<file path="src/rtl/forward_hazard_unit.sv">
// EX-stage operand forwarding and load-use hazard unit with EX/MEM shadow slots.
// Optional statistics counters are enabled by defining HAZARD_STATS_EN.
module forward_hazard_unit #(
  parameter int unsigned REG_ADDR_W = 5,
  parameter int unsigned ZERO_REG   = 0,
  parameter int unsigned CNT_W      = 32
) (
  input  logic                  Clk,
  input  logic                  RstN,
  input  logic                  IDValid,
  input  logic [REG_ADDR_W-1:0] IDRs,
  input  logic [REG_ADDR_W-1:0] IDRt,
  input  logic                  IDUseRs,
  input  logic                  IDUseRt,
  input  logic [REG_ADDR_W-1:0] IDWriteRegAddr,
  input  logic                  IDRegWrite,
  input  logic                  IDMemToReg,
  input  logic                  Flush,
  output logic                  Stall,
  output logic [1:0]            Forward1,
  output logic [1:0]            Forward2,
  output logic [CNT_W-1:0]      StallCount,
  output logic [CNT_W-1:0]      FwdCount
);

  localparam logic [REG_ADDR_W-1:0] ZERO_ADDR = REG_ADDR_W'(ZERO_REG);

  localparam logic [1:0] FWD_REG = 2'b00;
  localparam logic [1:0] FWD_WB  = 2'b01;
  localparam logic [1:0] FWD_MEM = 2'b10;

  typedef struct packed {
    logic                  valid;
    logic [REG_ADDR_W-1:0] addr;
    logic                  reg_write;
    logic                  mem_to_reg;
  } slot_t;

  slot_t      ex_s, mem_s, ex_nxt;
  logic [1:0] fwd1_nxt, fwd2_nxt;
  logic       issue;

  function automatic logic slot_match(input slot_t s, input logic [REG_ADDR_W-1:0] src);
    return s.valid & s.reg_write & (s.addr == src) & (src != ZERO_ADDR);
  endfunction

  // Youngest producer (EX slot) takes priority over the MEM slot.
  function automatic logic [1:0] fwd_sel(input logic use_src, input logic [REG_ADDR_W-1:0] src,
                                         input slot_t ex_q, input slot_t mem_q);
    if (use_src && slot_match(ex_q, src))       return FWD_MEM;
    else if (use_src && slot_match(mem_q, src)) return FWD_WB;
    else                                        return FWD_REG;
  endfunction

  always_comb begin
    Stall    = 1'b0;
    issue    = 1'b0;
    ex_nxt   = '0;
    fwd1_nxt = FWD_REG;
    fwd2_nxt = FWD_REG;

    Stall = IDValid & ~Flush & ex_s.mem_to_reg &
            ((IDUseRs & slot_match(ex_s, IDRs)) | (IDUseRt & slot_match(ex_s, IDRt)));
    issue = IDValid & ~Flush & ~Stall;

    if (issue) begin
      ex_nxt.valid      = 1'b1;
      ex_nxt.addr       = IDWriteRegAddr;
      ex_nxt.reg_write  = IDRegWrite;
      ex_nxt.mem_to_reg = IDMemToReg;
      fwd1_nxt          = fwd_sel(IDUseRs, IDRs, ex_s, mem_s);
      fwd2_nxt          = fwd_sel(IDUseRt, IDRt, ex_s, mem_s);
    end
  end

  // Shadow slots and registered forward selects.
  always_ff @(posedge Clk or negedge RstN) begin
    if (!RstN) begin
      ex_s     <= '0;
      mem_s    <= '0;
      Forward1 <= FWD_REG;
      Forward2 <= FWD_REG;
    end else begin
      mem_s    <= ex_s;
      ex_s     <= ex_nxt;
      Forward1 <= fwd1_nxt;
      Forward2 <= fwd2_nxt;
    end
  end

`ifdef HAZARD_STATS_EN
  logic fwd_any;
  assign fwd_any = issue & ((fwd1_nxt != FWD_REG) | (fwd2_nxt != FWD_REG));

  // Saturating statistics counters.
  always_ff @(posedge Clk or negedge RstN) begin
    if (!RstN) begin
      StallCount <= '0;
      FwdCount   <= '0;
    end else begin
      if (Stall && (StallCount != {CNT_W{1'b1}})) StallCount <= StallCount + CNT_W'(1);
      if (fwd_any && (FwdCount != {CNT_W{1'b1}})) FwdCount <= FwdCount + CNT_W'(1);
    end
  end
`else
  assign StallCount = '0;
  assign FwdCount   = '0;
`endif

endmodule

</file>
<file path="config.mk">
export PLATFORM = ihp-sg13g2
export DESIGN_NAME = forward_hazard_unit
export DESIGN_NICKNAME = d
export VERILOG_FILES = /design/src/rtl/forward_hazard_unit.sv
export SDC_FILE = /design/constraint.sdc
export NUM_CORES = 1
export LEC_CHECK = 0
export BUFFER_PORTS_ARGS = -buffer_cell sg13g2_buf_2
export CAP_MARGIN = 20
export CORE_MARGIN = 20
export CORE_UTILIZATION = 39
export DETAILED_ROUTE_END_ITERATION = 6
export PLACE_DENSITY = 0.78
export REMOVE_ABC_BUFFERS = 1
export SKIP_LAST_GASP = 1
export SLEW_MARGIN = 20
export SYNTH_ARGS = -nofsm -noshare
export SYNTH_HDL_FRONTEND = slang
export SYNTH_SLANG_ARGS = --single-unit
</file>
<file path="constraint.sdc">
create_clock -name Clk -period 1.1 [get_ports Clk]
set_input_delay 0.165 -clock Clk [delete_from_list [all_inputs] [get_ports Clk]]
set_output_delay 0.165 -clock Clk [all_outputs]
set_load 0.1 [all_outputs]
</file>
==> flow_summary.yaml, run 1 <==
run_status:
  status: "complete, but fails checks"
  failed_checks: "negative setup slack"
finish:
  layout.nets: 226
  diodes: 0
  areaGrowthSynthToFinish_pct: 26.2
  drive_gt1_share_pct: 20.3
  final_core_util_pct: 53.3
  fillers: 267
sta:
  setup_viol: 9
  period_needed_ps: 1370
  finalCritPeriodShare_pct: 124
  setup_ws_ps: -267
  rsz0062_at_grt: "true"
  final.setup_skew_ps: 4.76
  finalMaxSlewViolations: 0
  hold_viol: 0
  drv_fanout: 0
  slew_headroom_pct: 91.4
  fmaxAchievable_mhz: 732
  max_slew.worst_pin.slew_ps: 216
clock_network:
  ctsRootBufferMaster: "buf_4"
  clk-insertion-delay-late_ps: 180
  cts_hold_buf: 0
  cts-htree-levels: 2
  cts_made_buffers: 5
  cts_buffer_depth: 2
  cts.sinks: 19
  tritoncts: "built"
  path_clk_slew_ps: 40
routing:
  drc: 0
  drt_iter0_drc: 53
  wirelength_um: 4760
  wl_per_cell_um: 23.6
  num_vias: 858
  vias_per_cell: 4.25
  first_pass_iters: 4
  ant_nets: 0
die:
  core_region_area_sq_um: 4930
  dieWidth_um: 113
  io-pin-count: 92
  start_util_pct: 42.2
  die_h_um: 113
  tap_cells: 0
  die_area_sq_um: 12800
  rows: 18
synth:
  synth_top_cell_area_share_pct: 44.7
  ys_warn_count: 1
  syn-instance-count: 147
  ys_seq_area_share_pct: 44.7
  ys_ff_latch: 19
  avgSynthCellArea_sq_um: 14.2
  netlist_area_sq_um: 2080
  synth_cell_type_count: 20
  synth_top_area_cell: "dfrbpq_1"
  synth_common_cells: "65 x buf_1, 19 x dfrbpq_1, 16 x xnor2_1, 10 x nor3_1, 8 x inv_1"
  synth_flop_cell: "dfrbpq_1"
  synth.top_cells.by_area: "dfrbpq_1 45%, buf_1 23%, xnor2_1 11%"
  synth_most_common_cell: "buf_1"
global_routing:
  grt_usage_pct: 5.41
  grt_pass1_vias: 941
  grt_pass1_wl_um: 6970
  grt_max_degree: 9
  antenna_found_initial: 0
  overflow: 0
critical_path:
  cp.required_ps: 940
  r2r_cells: 8
  r2r_start: "ex_s[2]"
  cp-start-kind: "flop"
  crit_fanout: 3
  r2r_slack_ps: -40
  worstPathArrival_ps: 1200
  cp-end-kind: "primary output"
  critPathKind: "flop to primary output"
  startpoint: "ex_s[2]"
power_and_ir_drop:
  seq_power_share_pct: 53.0
  intPower_mw: 1.19
  power_leakage_nw: 158
  pwr-share-clk_pct: 17.1
  power_density_nw_per_um2: 693
  power.share.combinational_pct: 29.9
  total_power_mw: 1.82
  swShare_pct: 34.9
  irDropWorstVdd_mv: 4.19
  p_sw_uw: 637
min_path:
  hp-class: "input port to flop"
  whs_path_depth: 3
  hold_start: "IDMemToReg"
flow_run:
  maxCapViolations: 0
place:
  portBuffers: 27
  place_ws_ps: -151
  place_congestion: 0.628
  dpl.hpwl_um: 4170
-- final timing paths --
kind / endpoint
setup reg to reg: ex_s[6]
hold reg to reg: mem_s[7]
setup / recovery: Stall
hold / removal: ex_s[0]
min in group asynchronous: mem_s[1]
max in group asynchronous: ex_s[5]
-- metal layers --
metal   up-vias  track usage (%)  wire length [um]
Metal5        -                0                 0
Metal4        0            0.192                79
Metal3       14             10.5              2710
Metal2      372             11.0              1980
Metal1      472                -                 -
-- critical path, stage by stage (launching register included) --
cell and delay, ps:
dfrbpq_2 200, xnor2_1 90, nand4_1 130, buf_2 110, or4_1 190, a21oi_2 80, and2_2 130, buf_16 90
-- cells by family after synthesis --
family	Yosys count	share of synthesized area [%]
other	1	0.348
flip-flops	19	44.7
XOR/XNOR	20	13.9
AND/OR/NAND/NOR	30	14.3
AO/OA/AOI/OAI	4	2.00
buffers and inverters	73	24.7
-- timing repair --
item	CTS	global route
setup buffers	0	2
resized for setup	4	3
pin swaps	2	1
setup endpoints to repair	9	11
gates cloned	0	0
endpoints found under the hold margin	0	0
-- power by group through the flow --
| stage | combinational, mW | clock, mW | sequential [mW] |
|---|---|---|---|
| after detailed placement | 0.527 | 0 | 0.975 |
| after global routing | 0.567 | 0.346 | 0.967 |
| final | 0.546 | 0.311 | 0.967 |
| after global placement | 0.524 | 0 | 0.975 |
| after floorplan | 0.461 | 0 | 0.974 |
| after CTS | 0.528 | 0.322 | 0.966 |
-- sequential cells by signal, indices dropped and copies added (netlist names) --
signal,flops
Forward1,2
Forward2,2
ex_s,8
mem_s,7
-- metrics by stage --
step           TNS, ps  cells  hold WS, ps  instance area, sq um
6_report          -550    202          129                  2630
4_1_cts           -625    200          122                  2600
3_3_place_gp      -810    194          194                  2510
2_1_floorplan     -250    145          193                  2070
5_1_grt          -1160    202          121                  2630
3_5_place_dp     -1030    194          197                  2510
-- placed cells by master (no fill, tap or decap) --
cell      count
nor4_1        3
tielo        64
xor2_1        4
nand4_1       3
nor2b_1       1
and2_2        1
o21ai_1       2
nand3_1       2
dfrbpq_1     16
nand2b_1      1
dfrbpq_2      3
a21oi_1       1
buf_4         5
or4_2         1
buf_16        1
nor3_1       10
a21oi_2       1
buf_2        28
inv_1         9
buf_1        21
nand2_1       3
buf_8         1
nor2_1        2
or4_1         3
xnor2_1      16
-- cell type report --
cell class | instances | area [sq um] | area share (%)
clock inverter | 1 | 5.44 | 0.207
clock buffer | 5 | 72.6 | 2.76
tie | 64 | 464 | 17.7
sequential | 19 | 936 | 35.6
timing repair buffer | 51 | 475 | 18.1
inverter | 8 | 43.5 | 1.66
multi-input combinational | 54 | 631 | 24.0
No activity file was read; power rests on OpenSTA's default activity.
==> inputs of run 2 (changes only) <==
- CORE_UTILIZATION: 39 -> 40
- PLACE_DENSITY: 0.78 -> 0.76
- clock period: 1.1 -> 1.3 ns (I/O delays scaled with it)
==> run 2 against run 1 <==
Compared with the run above:
- the flow still finishes with violations (negative setup slack)
- sequential power fell by 15%
- count of clock-buffer cells in the layout stayed put
- hold slack better by 30 ps
- register-to-register slack better by 210 ps
- combinational power decreased by 17%
- final cell count shrank 5.4%
- via count shrank 10%
- critical path type unchanged
- critical endpoint unchanged
- largest power group unchanged
- highest routed layer unchanged
==> flow_summary.yaml, run 2 (synthesis gave the netlist of run 1 again) <==
clock_network:
  cts.sinks: 19
  path_clk_slew_ps: 40
  cts_made_buffers: 5
  cts-htree-levels: 2
  clk-insertion-delay-late_ps: 180
  tritoncts: "built"
  ctsRootBufferMaster: "buf_4"
  cts_buffer_depth: 2
die:
  tap_cells: 0
  die_area_sq_um: 12600
  dieWidth_um: 112
  core_region_area_sq_um: 4900
  io-pin-count: 92
  rows: 18
  die_h_um: 112
  start_util_pct: 42.5
routing:
  drt_iter0_drc: 27
  wirelength_um: 4490
  ant_nets: 0
  first_pass_iters: 4
  num_vias: 771
  vias_per_cell: 4.04
  wl_per_cell_um: 23.5
  drc: 0
finish:
  largest_register_ffs: 8
  drive_gt1_share_pct: 20.4
  finish.instance_area_sq_um: 2530
  layout.nets: 215
  reg.largest.list: "ex_s: 8 flops, mem_s: 7 flops"
  areaGrowthSynthToFinish_pct: 21.5
  diodes: 0
  layout_common_cells: "64 x tielo, 26 x buf_2, 16 x xnor2_1"
  regMostFlops: "ex_s"
  mostFrequentLayoutCell: "tielo"
global_routing:
  grt_usage_pct: 5.24
  grt_busiest_layer: "Metal3"
  use_metal2_pct: 10.0
  grt_max_degree: 9
  overflow: 0
  metal3_usage_pct: 10.8
  grt_pass1_vias: 914
  antenna_found_initial: 0
  grt_pass1_wl_um: 6570
  grt.metal4_usage_pct: 0
critical_path:
  cp_num_buf_inv: 1
  cp_cell_sequence: "xnor2_1 > nand4_1 > or4_1 > a21oi_2 > and2_2 > buf_16"
  cp-start-kind: "flop"
  cp.required_ps: 1110
  slowest_delay_ps: 220
  cpLargestDelayFamily: "simple AND/OR/NAND/NOR gates"
  crit_slowest_cell: "or4_1"
  cp-end-kind: "primary output"
  crit_fanout: 3
  worstPathArrival_ps: 1180
  r2r_start: "ex_s[2]"
  critPathKind: "flop to primary output"
  startpoint: "ex_s[2]"
sta:
  setup_ws_ps: -79.4
  setup_viol: 1
  drv_fanout: 0
  hold_viol: 0
  period_needed_ps: 1380
  holdWs_ps: 158
  slew_headroom_pct: 91.3
  finalCritPeriodShare_pct: 106
  max_slew.worst_pin.slew_ps: 217
  finalMaxSlewViolations: 0
  fmaxAchievable_mhz: 725
  rsz0062_at_grt: "true"
  final.setup_skew_ps: 1.34
run_status:
  failed_checks: "negative setup slack"
  status: "complete, but fails checks"
place:
  dpl.hpwl_um: 4060
  place_congestion: 0.630
  place_area_sq_um: 2440
  portBuffers: 27
power_and_ir_drop:
  power_density_nw_per_um2: 604
  power_leakage_nw: 157
  irDropWorstVdd_mv: 5.08
flow_run:
  maxCapViolations: 0
min_path:
  hold_start: "IDMemToReg"
  hp-class: "input port to flop"
run 2: cell types whose count changed in the layout (fill, tap and decap cells not counted):
cell	before	now
buf_1	21	13
buf_8	1	0
buf_2	28	26
dfrbpq_1	16	15
dfrbpq_2	3	4
run 2: area by class of cell:
class / count / area (sq um)
tie cells: 64 / 464
clock inverters: 1 / 5.44
multi-input cells: 54 / 631
repair buffers: 40 / 376
fillers: 290 / 2370
flip-flops and latches: 19 / 938
clock buffers: 5 / 72.6
inverters: 8 / 43.5
run 2: layer usage:
layer	vias up	wire length, um
Metal5	-	0
Metal4	0	33
Metal3	10	2660
Metal2	315	1800
Metal1	446	-
run 2: final timing paths:
| check | endpoint | slack [ps] | depth (start not counted) |
|---|---|---|---|
| max | Stall | -80 | 6 |
| max in group asynchronous | ex_s[6] | 790 | 2 |
| min | ex_s[0] | 160 | 3 |
| min reg2reg | mem_s[7] | 210 | 0 |
| max reg2reg | ex_s[3] | 170 | 6 |
| min in group asynchronous | mem_s[1] | 240 | 1 |
run 2: power breakdown:
part           switching, mW  internal [mW]
sequential           0.00768          0.812
combinational          0.407         0.0445
clock                  0.114          0.143
run 2: what timing repair did:
action | in CTS | in global routing
pin swaps | 2 | 1
cloned | 0 | 0
hold buffers | 0 | 0
gates resized for setup | 5 | 0
setup endpoints to repair | 1 | 1
setup buffers | 1 | 0
run 2: tightest hold or removal path, delay by kind of cell:
kind,cells,cell delay [ps]
buffers and inverters,2,90
AND/OR/NAND/NOR,1,30
run 2: stage by stage:
stage               std cells  TNS, ps  util, %  setup WS, ps  power, mW
global placement          184        0     49.7          18.1       1.26
CTS                       191    -89.4     51.7         -89.4       1.52
floorplan                 145    -79.5        -         -79.5       1.21
global route              191     -164     51.7          -164       1.58
finish                    191    -79.4     51.7         -79.4       1.53
detailed placement        184    -26.0     49.7         -26.0       1.26
